### config.mk
export PLATFORM = asap7
export DESIGN_NAME = fifo_wptr_full
export DESIGN_NICKNAME = d
export VERILOG_FILES = /design/src/rtl/fifo_pkg.sv /design/src/rtl/fifo_sync_r2w.sv /design/src/rtl/fifo_wptr_full.sv
export SDC_FILE = /design/constraint.sdc
export NUM_CORES = 1
export LEC_CHECK = 0
export ABC_AREA = 1
export ABC_CLOCK_PERIOD_IN_PS = 738
export BUFFER_PORTS_ARGS = -buffer_cell BUFx2_ASAP7_75t_R
export CELL_PAD_IN_SITES_DETAIL_PLACEMENT = 1
export CELL_PAD_IN_SITES_GLOBAL_PLACEMENT = 1
export CORE_MARGIN = 2
export CORE_UTILIZATION = 30
export CORNER = BC
export DETAILED_ROUTE_END_ITERATION = 10
export PLACE_DENSITY_LB_ADDON = 0.1
export SLEW_MARGIN = 0
export SYNTH_ARGS = -nofsm -noshare
export SYNTH_HDL_FRONTEND = slang
export SYNTH_SLANG_ARGS = --single-unit
### constraint.sdc
# times in ps, capacitances in fF
create_clock -name wclk -period 738 [get_ports wclk]
set_input_delay 110.7 -clock wclk [delete_from_list [all_inputs] [get_ports wclk]]
set_output_delay 110.7 -clock wclk [all_outputs]
set_load 1 [all_outputs]
### src/rtl/fifo_pkg.sv
// Shared helpers for the async FIFO pointer stages: Gray/binary conversion and defaults.
// The conversions work at a fixed maximum width; callers zero-extend and truncate to their own width.
package fifo_pkg;

  localparam int ADRRSIZE_DEF = 3;
  localparam int PTR_MAX      = 32;

  function automatic logic [PTR_MAX-1:0] bin2gray(input logic [PTR_MAX-1:0] b);
    return b ^ (b >> 1);
  endfunction

  // Zero upper bits leave the prefix XOR unaffected, so any narrower width converts correctly.
  function automatic logic [PTR_MAX-1:0] gray2bin(input logic [PTR_MAX-1:0] g);
    logic [PTR_MAX-1:0] b;
    b[PTR_MAX-1] = g[PTR_MAX-1];
    for (int i = PTR_MAX - 2; i >= 0; i--) begin
      b[i] = b[i+1] ^ g[i];
    end
    return b;
  endfunction

endpackage

### src/rtl/fifo_sync_r2w.sv
// Two-flop synchroniser bringing the Gray read pointer into the write clock domain.
module fifo_sync_r2w #(
  parameter int W = 4
) (
  input  logic         wclk,
  input  logic         wrst_n,
  input  logic [W-1:0] rptr_gray,
  output logic [W-1:0] wq2_rptr
);

  logic [W-1:0] sync_p0;

  // first flop may go metastable; second flop gives it a full cycle to settle
  always_ff @(posedge wclk or negedge wrst_n) begin
    if (!wrst_n) begin
      sync_p0  <= '0;
      wq2_rptr <= '0;
    end else begin
      sync_p0  <= rptr_gray;
      wq2_rptr <= sync_p0;
    end
  end

endmodule

### src/rtl/fifo_wptr_full.sv
// Write-side pointer, full / almost-full / level / sticky-overflow status of the async FIFO.
module fifo_wptr_full
  import fifo_pkg::*;
#(
  parameter int ADRRSIZE     = ADRRSIZE_DEF,
  parameter int AFULL_THRESH = 6
) (
  input  logic                wclk,
  input  logic                wrst_n,
  input  logic                winc,
  input  logic [ADRRSIZE:0]   rptr_gray,
  input  logic                woverflow_clr,
  output logic                wen,
  output logic [ADRRSIZE-1:0] waddr,
  output logic [ADRRSIZE:0]   wptr_gray,
  output logic                wfull,
  output logic                walmost_full,
  output logic [ADRRSIZE:0]   wlevel,
  output logic                woverflow
);

  localparam int PW = ADRRSIZE + 1;
  localparam int A  = ADRRSIZE;
  localparam logic [PW-1:0] AF_T = PW'(AFULL_THRESH);

  logic [PW-1:0] wptr_bin;
  logic [PW-1:0] bin_next;
  logic [PW-1:0] gray_next;
  logic [PW-1:0] wq2_rptr;
  logic [PW-1:0] rq2_bin;
  logic [PW-1:0] level_next;
  logic [PW-1:0] full_cmp;

  fifo_sync_r2w #(.W(PW)) u_sync (
    .wclk      (wclk),
    .wrst_n    (wrst_n),
    .rptr_gray (rptr_gray),
    .wq2_rptr  (wq2_rptr)
  );

  // Reset also masks the enable so memory is never written while pointers are held at 0.
  assign wen        = winc & ~wfull & wrst_n;
  assign waddr      = wptr_bin[ADRRSIZE-1:0];
  assign bin_next   = wptr_bin + PW'(wen);
  assign gray_next  = PW'(bin2gray(PTR_MAX'(bin_next)));
  assign rq2_bin    = PW'(gray2bin(PTR_MAX'(wq2_rptr)));
  assign level_next = bin_next - rq2_bin;
  // Full when write is one lap ahead: top two Gray bits inverted, the rest equal.
  assign full_cmp   = {~wq2_rptr[A:A-1], wq2_rptr[A-2:0]};

  // status registers, evaluated against the stale synchronised read pointer
  always_ff @(posedge wclk or negedge wrst_n) begin
    if (!wrst_n) begin
      wptr_bin     <= '0;
      wptr_gray    <= '0;
      wfull        <= 1'b0;
      walmost_full <= 1'b0;
      wlevel       <= '0;
      woverflow    <= 1'b0;
    end else begin
      wptr_bin     <= bin_next;
      wptr_gray    <= gray_next;
      wfull        <= (gray_next == full_cmp);
      walmost_full <= (level_next >= AF_T);
      wlevel       <= level_next;
      if (winc && wfull) begin
        woverflow <= 1'b1;
      end else if (woverflow_clr) begin
        woverflow <= 1'b0;
      end
    end
  end

endmodule

==> results of run 1 <==
path summary, 6_finish.rpt:
kind,end,slack (ps),cells after the start
max in group asynchronous,wlevel[3]$_DFF_PN0_,636,1
setup reg to reg,walmost_full$_DFF_PN0_,476,8
hold reg to reg,u_sync.wq2_rptr[1]$_DFF_PN0_,32,1
setup / recovery,wen,418,4
hold / removal,u_sync.wq2_rptr[1]$_DFF_PN0_,32,1
min in group asynchronous,woverflow$_DFFE_PN0P_,84,1
cell usage after synthesis:
library cell	count	area share (%)
XOR2x1_ASAP7_75t_R	2	2.2
XOR2x2_ASAP7_75t_R	5	5.0
NOR3x1_ASAP7_75t_R	2	2.0
AND2x2_ASAP7_75t_R	1	0.54
NOR3x2_ASAP7_75t_R	1	1.8
OAI21x1_ASAP7_75t_R	7	5.1
NOR2x1_ASAP7_75t_R	7	3.8
INVx1_ASAP7_75t_R	25	6.8
AOI21x1_ASAP7_75t_R	6	4.4
TIEHIx1_ASAP7_75t_R	1	0.27
NAND2x1_ASAP7_75t_R	7	3.8
XNOR2x2_ASAP7_75t_R	1	1.0
INVx2_ASAP7_75t_R	2	0.73
INVx3_ASAP7_75t_R	1	0.45
NAND2x2_ASAP7_75t_R	1	0.91
AO22x1_ASAP7_75t_R	1	0.82
DFFASRHQNx1_ASAP7_75t_R	22	52
FAx1_ASAP7_75t_R	2	2.5
NAND3x1_ASAP7_75t_R	6	6.0
through the flow:
stage	utilization [%]	instances	hold WS (ps)
after global routing	40.0	198	33.3
final	40.0	198	31.8
after floorplan	-	121	30.8
after CTS	40.0	198	32.0
after detailed placement	39.6	195	31.6
after global placement	39.6	195	31.0
routing by layer:
| metal | vias to the layer above | wire (um) | GRT usage [%] |
|---|---|---|---|
| M1 | 358 | - | - |
| M2 | 504 | 106 | 5.46 |
| M3 | 30 | 133 | 5.59 |
| M4 | 13 | 22 | 1.34 |
| M5 | 0 | 12 | 1.28 |
| M6 | 0 | 0 | 0 |
| M7 | - | 0 | 0 |
state kept, by name, indices dropped and copies added (netlist names):
register / count
wlevel: 4
woverflow: 1
u_sync.wq2_rptr: 4
wfull: 1
u_sync.sync_p0: 4
wptr_gray: 3
walmost_full: 1
wptr_bin: 4
area by class of cell:
type	instances	share of cell area, %
Timing Repair Buffer	22	7.89
Sequential cell	22	41.0
Multi-Input combinational cell	49	31.5
Inverter	28	6.31
Tie cell	22	4.73
Clock buffer	3	1.08
Tap cell	52	7.46
power by group through the flow:
stage	logic (mW)	registers (mW)	clock network [mW]
after floorplan	0.0898	0.0760	0
after global placement	0.115	0.0766	0
after detailed placement	0.116	0.0770	0
after CTS	0.116	0.0756	0.0194
after global routing	0.121	0.0763	0.0203
final	0.113	0.0753	0.0184
worst max-delay path, delay by kind of cell:
| kind | cells | cell delay [ps] |
|---|---|---|
| buffers and inverters | 2 | 55 |
| AND/OR/NAND/NOR | 2 | 40 |
cell families after synthesis:
group	Yosys count	synth area share, %
AOI/OAI and AO/OA	14	10.3
xor gates and xnor gates	8	8.17
adders and majority gates	2	2.54
buffers and inverters	28	7.99
DFF	22	51.9
other	1	0.272
and+or+nand+nor	25	18.9
==> metrics.json, run 1 <==
{
  "crit_path_max_fanout": {"value": 24},
  "clock_latency": {"value": 34, "unit": "ps"},
  "yosysWarnings": {"value": 1},
  "post_cts_hold_buffer_count": {"value": 0},
  "initial_core_util": {"value": 31.6, "unit": "%"},
  "power_report.internal_total": {"value": 0.118, "unit": "mW"},
  "p_per_area": {"value": 10200, "unit": "nW/um^2"},
  "routed_wire_length_per_instance": {"value": 1.38, "unit": "um"},
  "tritoncts.num_buffers": {"value": 3},
  "hpwl": {"value": 234, "unit": "um"},
  "power.leakage": {"value": 8.63, "unit": "nW"},
  "detail_route.vias_per_cell": {"value": 4.57},
  "via_count_of_the_first_global_routing_pass": {"value": 932},
  "grt.overflow.total": {"value": 0},
  "die_width": {"value": 11.3, "unit": "um"},
  "final_cell_area": {"value": 20.3, "unit": "um^2"},
  "routed_wirelength": {"value": 274, "unit": "um"},
  "die_height": {"value": 11.3, "unit": "um"},
  "clkSlewWorstSetupHoldPaths": {"value": 25, "unit": "ps"},
  "fillcell_total": {"value": 323},
  "ys_seq_elements": {"value": 22},
  "cell_area_after_technology_mapping": {"value": 16.1, "unit": "um^2"},
  "route.detailed.drc": {"value": 0},
  "p_sw_share": {"value": 43.0, "unit": "%"},
  "timing.final.max_slew_violations": {"value": 0},
  "std_cell_rows": {"value": 26},
  "timing_hold_violations_final": {"value": 0},
  "die_area": {"value": 128, "unit": "um^2"},
  "finalSetupViolCount": {"value": 0},
  "total_of_buffers_placed_on_input_and_output_ports": {"value": 22},
  "layout.cells.most_common_list": {"value": "INVx1_ASAP7_75t_R (25), BUFx2_ASAP7_75t_R (25), DFFASRHQNx1_ASAP7_75t_R (22), TIEHIx1_ASAP7_75t_R (22)"},
  "htree_levels": {"value": 1},
  "first_pass_grt_wire_length": {"value": 441, "unit": "um"},
  "ant_nets": {"value": 0},
  "vias_after_detailed_routing": {"value": 905},
  "critical_path.cell_chain": {"value": "BUFx2 > NAND2x2 > NOR2x1 > BUFx2"},
  "max-cap-violations": {"value": 0},
  "share_seq_of_total_power": {"value": 36.4, "unit": "%"},
  "start_kind": {"value": "input pin"},
  "period_needed": {"value": 320, "unit": "ps"},
  "multi_input_area": {"value": 6.40, "unit": "um^2"},
  "floorplan.core_area": {"value": 50.8, "unit": "um^2"},
  "timing.critical_path.slowest_stage_cell": {"value": "BUFx2_ASAP7_75t_R"},
  "critical_path.reg2reg.startpoint": {"value": "u_sync.wq2_rptr[3]$_DFF_PN0_"},
  "cts_post_setup_buffers_inserted": {"value": 0},
  "hold_start": {"value": "u_sync.sync_p0[1]$_DFF_PN0_"},
  "critical-path-top-cell-by-count": {"value": "BUFx2_ASAP7_75t_R"},
  "run_status": {"value": "complete, no violations"},
  "placedInstanceArea": {"value": 20.1, "unit": "um^2"},
  "insertedDiodeCount": {"value": 0},
  "p_sw": {"value": 0.0891, "unit": "mW"},
  "synth.yosys.seq_area_share": {"value": 51.9, "unit": "%"},
  "worst_ep_required_time": {"value": 627, "unit": "ps"},
  "power.total": {"value": 0.207, "unit": "mW"},
  "max_clock_freq": {"value": 3120, "unit": "MHz"},
  "maxSlewHeadroom": {"value": 74.5, "unit": "%"},
  "flow.area_growth_from_synthesis": {"value": 26.5, "unit": "%"},
  "num-nets-final": {"value": 158},
  "clock_tree_from_tritoncts": {"value": "done"},
  "dr.first_iter.drc_count": {"value": 34},
  "layout-drive-gt1-share": {"value": 25.3, "unit": "%"},
  "pwr-share-clk": {"value": 8.9, "unit": "%"},
  "clock_sinks": {"value": 22},
  "worst_ir_drop_vdd": {"value": 1.31, "unit": "mV"},
  "clk_path_buf_depth": {"value": 2},
  "comb_power_share": {"value": 54.8, "unit": "%"},
  "regArea": {"value": 8.34, "unit": "um^2"},
  "crit_arrival": {"value": 209, "unit": "ps"},
  "worst_pin_slew": {"value": 81.5, "unit": "ps"},
  "totalNegativeSetupSlack": {"value": 0, "unit": "ps"},
  "place.gp.congestion": {"value": 0.498},
  "clock-skew-final": {"value": 2.46, "unit": "ps"},
  "synthesis.area_per_instance": {"value": 0.161, "unit": "um^2"},
  "max_stage_delay": {"value": 38, "unit": "ps"},
  "synthesized_instance_count": {"value": 100},
  "grt_start_max_net_pins": {"value": 25},
  "post-route-worst-setup-slack": {"value": 418, "unit": "ps"},
  "synth_cell_type_count": {"value": 19},
  "global_route.usage.total": {"value": 2.80, "unit": "%"},
  "rsz0062_at_grt": {"value": "false"},
  "post_cts_resized": {"value": 0},
  "timing.critical_path.to_type": {"value": "primary output"},
  "drtPass1Iterations": {"value": 2},
  "crit_start": {"value": "wrst_n"},
  "finalCritPeriodShare": {"value": 43.4, "unit": "%"},
  "top_level_ports": {"value": 23},
  "clock_tree.root_cell": {"value": "BUFx2_ASAP7_75t_R"},
  "preCtsSetupSlack": {"value": 387, "unit": "ps"},
  "hold_class": {"value": "reg2reg"},
  "critical_path_class": {"value": "in2out"}
}
Power figures use the tool's default switching activity.
==> inputs of run 2 (changes only) <==
ABC_CLOCK_PERIOD_IN_PS = 265   (was 738)
clock period = 265 ps   (was 738 ps; I/O delays follow)
==> run 2 against run 1 <==
Against the previous run:
- sequential share of layout area down 1.2 points
- clock-buffer cell count unchanged
- worst hold slack worse by 22 ps
- utilization up 1.2 points
- first-iteration DRC count down 18%
- power rose to 2.9 times the previous value
- cell area up 3.1%
- clock skew up 0.28 ps
- critical path depth up 4
- cell count up 4.0%
- die area unchanged
==> metrics.json, run 2 (synthesis gave the netlist of run 1 again) <==
{
  "rsz0062_at_grt": {"value": "false", "change": "unchanged"},
  "initial_core_util": {"value": 31.6, "unit": "%", "change": "unchanged"},
  "timing.final.max_slew_violations": {"value": 0, "change": "unchanged"},
  "worst_pin_slew": {"value": 48.8, "unit": "ps", "change": "was 81.5 ps"},
  "max_stage_delay": {"value": 52, "unit": "ps", "change": "was 38 ps"},
  "grt.overflow.total": {"value": 0, "change": "unchanged"},
  "timing_hold_violations_final": {"value": 0, "change": "unchanged"},
  "num-nets-final": {"value": 165, "change": "was 158"},
  "ant_nets": {"value": 0, "change": "unchanged"},
  "post_cts_hold_buffer_count": {"value": 4, "change": "was 0"},
  "dr.first_iter.drc_count": {"value": 28, "change": "was 34"},
  "p_per_area": {"value": 28200, "unit": "nW/um^2", "change": "was 10200 nW/um^2"},
  "clkSlewWorstSetupHoldPaths": {"value": 30, "unit": "ps", "change": "was 25 ps"},
  "clock_latency": {"value": 36, "unit": "ps", "change": "was 34 ps"},
  "max_clock_freq": {"value": 4010, "unit": "MHz"},
  "wl_m4": {"value": 21, "unit": "um", "change": "was 22 um"},
  "finalNonFillerCells": {"value": 206, "change": "was 198"},
  "drtPass1Iterations": {"value": 2, "change": "unchanged"},
  "fillcell_total": {"value": 316, "change": "was 323"},
  "routed_wire_length_per_instance": {"value": 1.43, "unit": "um", "change": "was 1.38 um"},
  "critical_path_class": {"value": "reg2reg", "change": "was in2out"},
  "preCtsSetupSlack": {"value": 13.2, "unit": "ps", "change": "was 387 ps"},
  "crit_arrival": {"value": 286, "unit": "ps", "change": "was 209 ps"},
  "critical_path.cell_chain": {"value": "XOR2x2 > XOR2x2 > XOR2x1 > NAND2x1 > FAx1 > FAx1 > NAND2x1 > OAI21x1", "change": "was BUFx2 > NAND2x2 > NOR2x1 > BUFx2"},
  "insertedDiodeCount": {"value": 0, "change": "unchanged"},
  "route.m3.wl": {"value": 147, "unit": "um", "change": "was 133 um"},
  "post-route-worst-setup-slack": {"value": 15.6, "unit": "ps", "change": "was 418 ps"},
  "via_count_of_the_first_global_routing_pass": {"value": 983, "change": "was 932"},
  "cts_post_setup_buffers_inserted": {"value": 0, "change": "unchanged"},
  "die_width": {"value": 11.3, "unit": "um", "change": "unchanged"},
  "place.gp.congestion": {"value": 0.512, "change": "was 0.498"},
  "worst_path_dominant_cell_family": {"value": "XOR/XNOR gates", "change": "was buffers and inverters"},
  "clock_tree.root_cell": {"value": "BUFx2_ASAP7_75t_R", "change": "unchanged"},
  "route.detailed.drc": {"value": 0, "change": "unchanged"},
  "worst_ep_required_time": {"value": 301, "unit": "ps", "change": "was 627 ps"},
  "timing.critical_path.to_type": {"value": "flip-flop", "change": "was primary output"},
  "grt_start_max_net_pins": {"value": 14, "change": "was 25"},
  "floorplan.core_area": {"value": 50.8, "unit": "um^2", "change": "unchanged"},
  "dpl.cell_count": {"value": 198, "change": "was 195"},
  "finalSetupViolCount": {"value": 0, "change": "unchanged"},
  "first_pass_grt_wire_length": {"value": 473, "unit": "um", "change": "was 441 um"},
  "run_status": {"value": "complete, no violations", "change": "unchanged"},
  "timing.critical_path.slowest_stage_cell": {"value": "FAx1_ASAP7_75t_R", "change": "was BUFx2_ASAP7_75t_R"},
  "maxSlewHeadroom": {"value": 84.7, "unit": "%", "change": "was 74.5%"},
  "finalCritPeriodShare": {"value": 94.1, "unit": "%"},
  "final_util": {"value": 41.2, "unit": "%", "change": "was 40.0%"},
  "hold_class": {"value": "in2reg", "change": "was reg2reg"},
  "flow.area_growth_from_synthesis": {"value": 30.4, "unit": "%", "change": "was 26.5%"},
  "critPathBufInv": {"value": 0, "change": "was 2"},
  "r2r_slack": {"value": 16, "unit": "ps", "change": "was 476 ps"},
  "die_area": {"value": 128, "unit": "um^2", "change": "unchanged"},
  "clk_path_buf_depth": {"value": 2, "change": "unchanged"},
  "layout-drive-gt1-share": {"value": 29.2, "unit": "%", "change": "was 25.3%"},
  "detail_route.vias_per_cell": {"value": 4.66, "change": "was 4.57"},
  "layout.cells.most_common_list": {"value": "BUFx2_ASAP7_75t_R (29), INVx1_ASAP7_75t_R (25), DFFASRHQNx1_ASAP7_75t_R (22), TIEHIx1_ASAP7_75t_R (22)", "change": "was INVx1_ASAP7_75t_R (25), BUFx2_ASAP7_75t_R (25), DFFASRHQNx1_ASAP7_75t_R (22), TIEHIx1_ASAP7_75t_R (22)"},
  "period_needed": {"value": 249, "unit": "ps"},
  "std_cell_rows": {"value": 26, "change": "unchanged"},
  "clock-skew-final": {"value": 2.74, "unit": "ps", "change": "was 2.46 ps"},
  "start_kind": {"value": "flip-flop", "change": "was input pin"},
  "routed_wirelength": {"value": 295, "unit": "um", "change": "was 274 um"},
  "tritoncts.num_buffers": {"value": 3, "change": "unchanged"},
  "die_height": {"value": 11.3, "unit": "um", "change": "unchanged"},
  "crit_path_max_fanout": {"value": 2, "change": "was 24"},
  "post_cts_resized": {"value": 0, "change": "unchanged"},
  "total_of_buffers_placed_on_input_and_output_ports": {"value": 22, "change": "unchanged"},
  "layout_commonest_cell": {"value": "BUFx2_ASAP7_75t_R"},
  "clock_tree_from_tritoncts": {"value": "done", "change": "unchanged"},
  "htree_levels": {"value": 1, "change": "unchanged"},
  "totalNegativeSetupSlack": {"value": 0, "unit": "ps", "change": "unchanged"},
  "hpwl": {"value": 257, "unit": "um", "change": "was 234 um"},
  "vias_after_detailed_routing": {"value": 960, "change": "was 905"},
  "wirelength_m2": {"value": 112, "unit": "um", "change": "was 106 um"},
  "max-cap-violations": {"value": 0, "change": "unchanged"},
  "top_level_ports": {"value": 23, "change": "unchanged"},
  "power.leakage": {"value": 9.05, "unit": "nW", "change": "was 8.63 nW"},
  "global_route.usage.total": {"value": 3.00, "unit": "%", "change": "was 2.80%"},
  "worst_ir_drop_vdd": {"value": 3.60, "unit": "mV", "change": "was 1.31 mV"},
  "clock_sinks": {"value": 22, "change": "unchanged"}
}
## run 2: through the flow
step | power [mW] | hold slack [ps] | instance area [um^2]
floorplan | 0.462 | 22.8 | 17.0
global placement | 0.538 | 31.0 | 20.4
detailed placement | 0.543 | 31.3 | 20.4
CTS | 0.602 | 9.92 | 21.0
global route | 0.621 | 7.42 | 21.0
finish | 0.591 | 10.3 | 21.0
## run 2: report_power, final
group	internal (mW)	leakage, nW	switching, mW
clock	0.0177	0.179	0.0416
combinational	0.137	6.27	0.184
sequential	0.178	2.60	0.0318
## run 2: final cells by class
type / count / area [um^2] / share of cell area (%)
clock buffer: 3 / 0.219 / 1.04
tap: 52 / 1.52 / 7.24
tie: 22 / 0.962 / 4.59
clock inverter: 1 / 0.0729 / 0.348
multi-input combinational: 49 / 6.40 / 30.5
timing repair buffer: 29 / 2.16 / 10.3
inverter: 28 / 1.28 / 6.12
sequential: 22 / 8.34 / 39.8
## run 2: layer usage
layer	vias up	part of all wire [%]	track usage [%]
M5	0	4.4	1.21
M3	38	50	6.18
M6	0	0	0
M2	535	38	5.74
M1	373	-	-
M7	-	0	0
M4	14	7.1	1.50
## run 2: worst paths after layout
check,start,to,cells after the start
max in group asynchronous,wrst_n,wlevel[3]$_DFF_PN0_,2
max reg2reg,u_sync.wq2_rptr[2]$_DFF_PN0_,walmost_full$_DFF_PN0_,8
min reg2reg,u_sync.sync_p0[2]$_DFF_PN0_,u_sync.wq2_rptr[2]$_DFF_PN0_,1
min in group asynchronous,wrst_n,woverflow$_DFFE_PN0P_,2
min,rptr_gray[0],u_sync.sync_p0[0]$_DFF_PN0_,2
max,u_sync.wq2_rptr[2]$_DFF_PN0_,walmost_full$_DFF_PN0_,8
==> inputs of run 3 (changes only) <==
ABC_CLOCK_PERIOD_IN_PS = 300   (was 265)
clock period = 300 ps   (was 265 ps; I/O delays follow)
==> run 3 against run 2 <==
Against the previous run:
- worst setup slack improved by 23 ps
- non-clock buffer count shrank 6
- clock power shrank 22%
- register-to-register slack better by 23 ps
- power decreased by 13%
- clock skew is 1.4 ps higher
- largest power group unchanged
- highest routed layer unchanged
==> metrics.json, run 3 (synthesis gave the netlist of run 1 again) <==
{
  "final_cell_area": {"value": 20.4, "unit": "um^2", "change": "was 21.0 um^2"},
  "worst_pin_slew": {"value": 51.4, "unit": "ps", "change": "was 48.8 ps"},
  "first_pass_grt_wire_length": {"value": 475, "unit": "um", "change": "was 473 um"},
  "totalNegativeSetupSlack": {"value": 0, "unit": "ps", "change": "unchanged"},
  "total_of_buffers_placed_on_input_and_output_ports": {"value": 22, "change": "unchanged"},
  "p_per_area": {"value": 25100, "unit": "nW/um^2", "change": "was 28200 nW/um^2"},
  "clock_tree.root_cell": {"value": "BUFx2_ASAP7_75t_R", "change": "unchanged"},
  "critical_path_class": {"value": "reg2reg", "change": "unchanged"},
  "critPathBufInv": {"value": 0, "change": "unchanged"},
  "finalNonFillerCells": {"value": 199, "change": "was 206"},
  "hold-path-cell-count": {"value": 1, "change": "was 2"},
  "r2r_slack": {"value": 39, "unit": "ps", "change": "was 16 ps"},
  "top_level_ports": {"value": 23, "change": "unchanged"},
  "std_cell_rows": {"value": 26, "change": "unchanged"},
  "clock_tree_from_tritoncts": {"value": "done", "change": "unchanged"},
  "timing.final.max_slew_violations": {"value": 0, "change": "unchanged"},
  "placedInstanceArea": {"value": 20.2, "unit": "um^2", "change": "was 20.4 um^2"},
  "maxSlewHeadroom": {"value": 83.9, "unit": "%", "change": "was 84.7%"},
  "route.detailed.drc": {"value": 0, "change": "unchanged"},
  "initial_core_util": {"value": 31.6, "unit": "%", "change": "unchanged"},
  "die_area": {"value": 128, "unit": "um^2", "change": "unchanged"},
  "max-cap-violations": {"value": 0, "change": "unchanged"},
  "start_kind": {"value": "flip-flop", "change": "unchanged"},
  "preCtsSetupSlack": {"value": 32.4, "unit": "ps", "change": "was 13.2 ps"},
  "r2r_end": {"value": "walmost_full$_DFF_PN0_", "change": "unchanged"},
  "insertedDiodeCount": {"value": 0, "change": "unchanged"},
  "clk_path_buf_depth": {"value": 2, "change": "unchanged"},
  "worst_ep_required_time": {"value": 333, "unit": "ps", "change": "was 301 ps"},
  "place.gp.congestion": {"value": 0.510, "change": "was 0.512"},
  "power.total": {"value": 0.513, "unit": "mW", "change": "was 0.591 mW"},
  "clock_sinks": {"value": 22, "change": "unchanged"},
  "tritoncts.num_buffers": {"value": 3, "change": "unchanged"},
  "rsz0062_at_grt": {"value": "false", "change": "unchanged"},
  "die_width": {"value": 11.3, "unit": "um", "change": "unchanged"},
  "floorplan.core_area": {"value": 50.8, "unit": "um^2", "change": "unchanged"},
  "clock-skew-final": {"value": 4.17, "unit": "ps", "change": "was 2.74 ps"},
  "die_height": {"value": 11.3, "unit": "um", "change": "unchanged"},
  "layout.cells.most_common_list": {"value": "INVx1_ASAP7_75t_R (25), BUFx2_ASAP7_75t_R (25), DFFASRHQNx1_ASAP7_75t_R (22), TIEHIx1_ASAP7_75t_R (22)", "change": "was BUFx2_ASAP7_75t_R (29), INVx1_ASAP7_75t_R (25), DFFASRHQNx1_ASAP7_75t_R (22), TIEHIx1_ASAP7_75t_R (22)"},
  "timing.critical_path.to_type": {"value": "flip-flop", "change": "unchanged"},
  "cts_post_setup_buffers_inserted": {"value": 0, "change": "unchanged"},
  "fillcell_total": {"value": 313, "change": "was 316"},
  "power.leakage": {"value": 8.70, "unit": "nW", "change": "was 9.05 nW"},
  "num-nets-final": {"value": 159, "change": "was 165"},
  "timing.critical_path.slowest_stage_cell": {"value": "DFFASRHQNx1_ASAP7_75t_R", "change": "was FAx1_ASAP7_75t_R"},
  "routed_wire_length_per_instance": {"value": 1.48, "unit": "um", "change": "was 1.43 um"},
  "via_count_of_the_first_global_routing_pass": {"value": 951, "change": "was 983"},
  "period_needed": {"value": 261, "unit": "ps", "change": "was 249 ps"},
  "critical_path.cell_chain": {"value": "XOR2x2 > XOR2x2 > XOR2x1 > NAND2x1 > FAx1 > FAx1 > NAND2x1 > OAI21x1", "change": "unchanged"},
  "max_clock_freq": {"value": 3830, "unit": "MHz", "change": "was 4010 MHz"},
  "finalSetupViolCount": {"value": 0, "change": "unchanged"},
  "htree_levels": {"value": 1, "change": "unchanged"},
  "detail_route.vias_per_cell": {"value": 4.59, "change": "was 4.66"},
  "post_cts_resized": {"value": 0, "change": "unchanged"},
  "grt_start_max_net_pins": {"value": 15, "change": "was 14"},
  "worst_r2r_path_depth": {"value": 8, "change": "unchanged"},
  "dr.first_iter.drc_count": {"value": 11, "change": "was 28"},
  "post_cts_hold_buffer_count": {"value": 0, "change": "was 4"},
  "routed_wirelength": {"value": 294, "unit": "um", "change": "was 295 um"},
  "layout-drive-gt1-share": {"value": 25.9, "unit": "%", "change": "was 29.2%"},
  "global_route.usage.total": {"value": 3.03, "unit": "%", "change": "was 3.00%"},
  "crit_path_max_fanout": {"value": 4, "change": "was 2"},
  "flow.area_growth_from_synthesis": {"value": 27.0, "unit": "%", "change": "was 30.4%"},
  "max_stage_delay": {"value": 58, "unit": "ps", "change": "was 52 ps"},
  "vias_after_detailed_routing": {"value": 914, "change": "was 960"},
  "timing_hold_violations_final": {"value": 0, "change": "unchanged"},
  "finalCritPeriodShare": {"value": 87.1, "unit": "%", "change": "was 94.1%"},
  "hold_class": {"value": "in2reg", "change": "unchanged"},
  "critical_path.reg2reg.startpoint": {"value": "u_sync.wq2_rptr[3]$_DFF_PN0_", "change": "was u_sync.wq2_rptr[2]$_DFF_PN0_"},
  "ant_nets": {"value": 0, "change": "unchanged"},
  "hold_start": {"value": "rptr_gray[1]", "change": "was rptr_gray[0]"},
  "crit_arrival": {"value": 294, "unit": "ps", "change": "was 286 ps"},
  "post-route-worst-setup-slack": {"value": 38.8, "unit": "ps", "change": "was 15.6 ps"},
  "run_status": {"value": "complete, no violations", "change": "unchanged"},
  "grt.overflow.total": {"value": 0, "change": "unchanged"},
  "dpl.cell_count": {"value": 196, "change": "was 198"},
  "worst_ir_drop_vdd": {"value": 3.61, "unit": "mV", "change": "was 3.60 mV"},
  "worst_path_dominant_cell_family": {"value": "XOR/XNOR gates", "change": "unchanged"},
  "hpwl": {"value": 252, "unit": "um", "change": "was 257 um"},
  "hold-path-endpoint": {"value": "u_sync.sync_p0[1]$_DFF_PN0_", "change": "was u_sync.sync_p0[0]$_DFF_PN0_"},
  "clkSlewWorstSetupHoldPaths": {"value": 28, "unit": "ps", "change": "was 30 ps"},
  "drtPass1Iterations": {"value": 2, "change": "unchanged"},
  "clock_latency": {"value": 36, "unit": "ps", "change": "about the same"}
}
run 3: power breakdown:
group | total [mW] | switching, mW | internal (mW)
Clock | 0.0463 | 0.0325 | 0.0138
Combinational | 0.281 | 0.162 | 0.120
Sequential | 0.186 | 0.0279 | 0.158
run 3: layer usage:
metal / wire [um] / track usage, % / part of all wire (%) / vias up
M2: 112 / 5.99 / 38 / 511
M1: - / - / - / 359
M5: 12 / 1.28 / 4.1 / 0
M4: 27 / 1.69 / 9.2 / 14
M7: 0 / 0 / 0 / -
M3: 142 / 5.89 / 48 / 30
M6: 0 / 0 / 0 / 0
run 3: worst max-delay path by stage:
stage / slack [ps] / endpoint / depth (start not counted) / startpoint
6_report: 39 / walmost_full$_DFF_PN0_ / 8 / u_sync.wq2_rptr[3]$_DFF_PN0_
5_1_grt: 26 / walmost_full$_DFF_PN0_ / 8 / u_sync.wq2_rptr[3]$_DFF_PN0_
4_1_cts: 37 / walmost_full$_DFF_PN0_ / 8 / u_sync.wq2_rptr[3]$_DFF_PN0_
3_5_place_dp: 32 / walmost_full$_DFF_PN0_ / 11 / wrst_n
3_3_place_gp: 35 / walmost_full$_DFF_PN0_ / 11 / wrst_n
2_1_floorplan: 50 / walmost_full$_DFF_PN0_ / 8 / u_sync.wq2_rptr[3]$_DFF_PN0_
run 3: final cells by class:
class / count / area (um^2) / share of cell area, %
tie: 22 / 0.962 / 4.71
timing repair buffer: 23 / 1.69 / 8.29
inverter: 28 / 1.28 / 6.29
clock buffer: 3 / 0.219 / 1.07
multi-input combinational: 49 / 6.40 / 31.4
sequential: 22 / 8.34 / 40.9
tap: 52 / 1.52 / 7.43
run 3: metrics by stage:
step	hold slack, ps	util [%]
5_1_grt	2.74	40.2
4_1_cts	5.14	40.2
3_3_place_gp	30.9	39.8
6_report	5.35	40.2
2_1_floorplan	28.1	-
3_5_place_dp	31.5	39.8
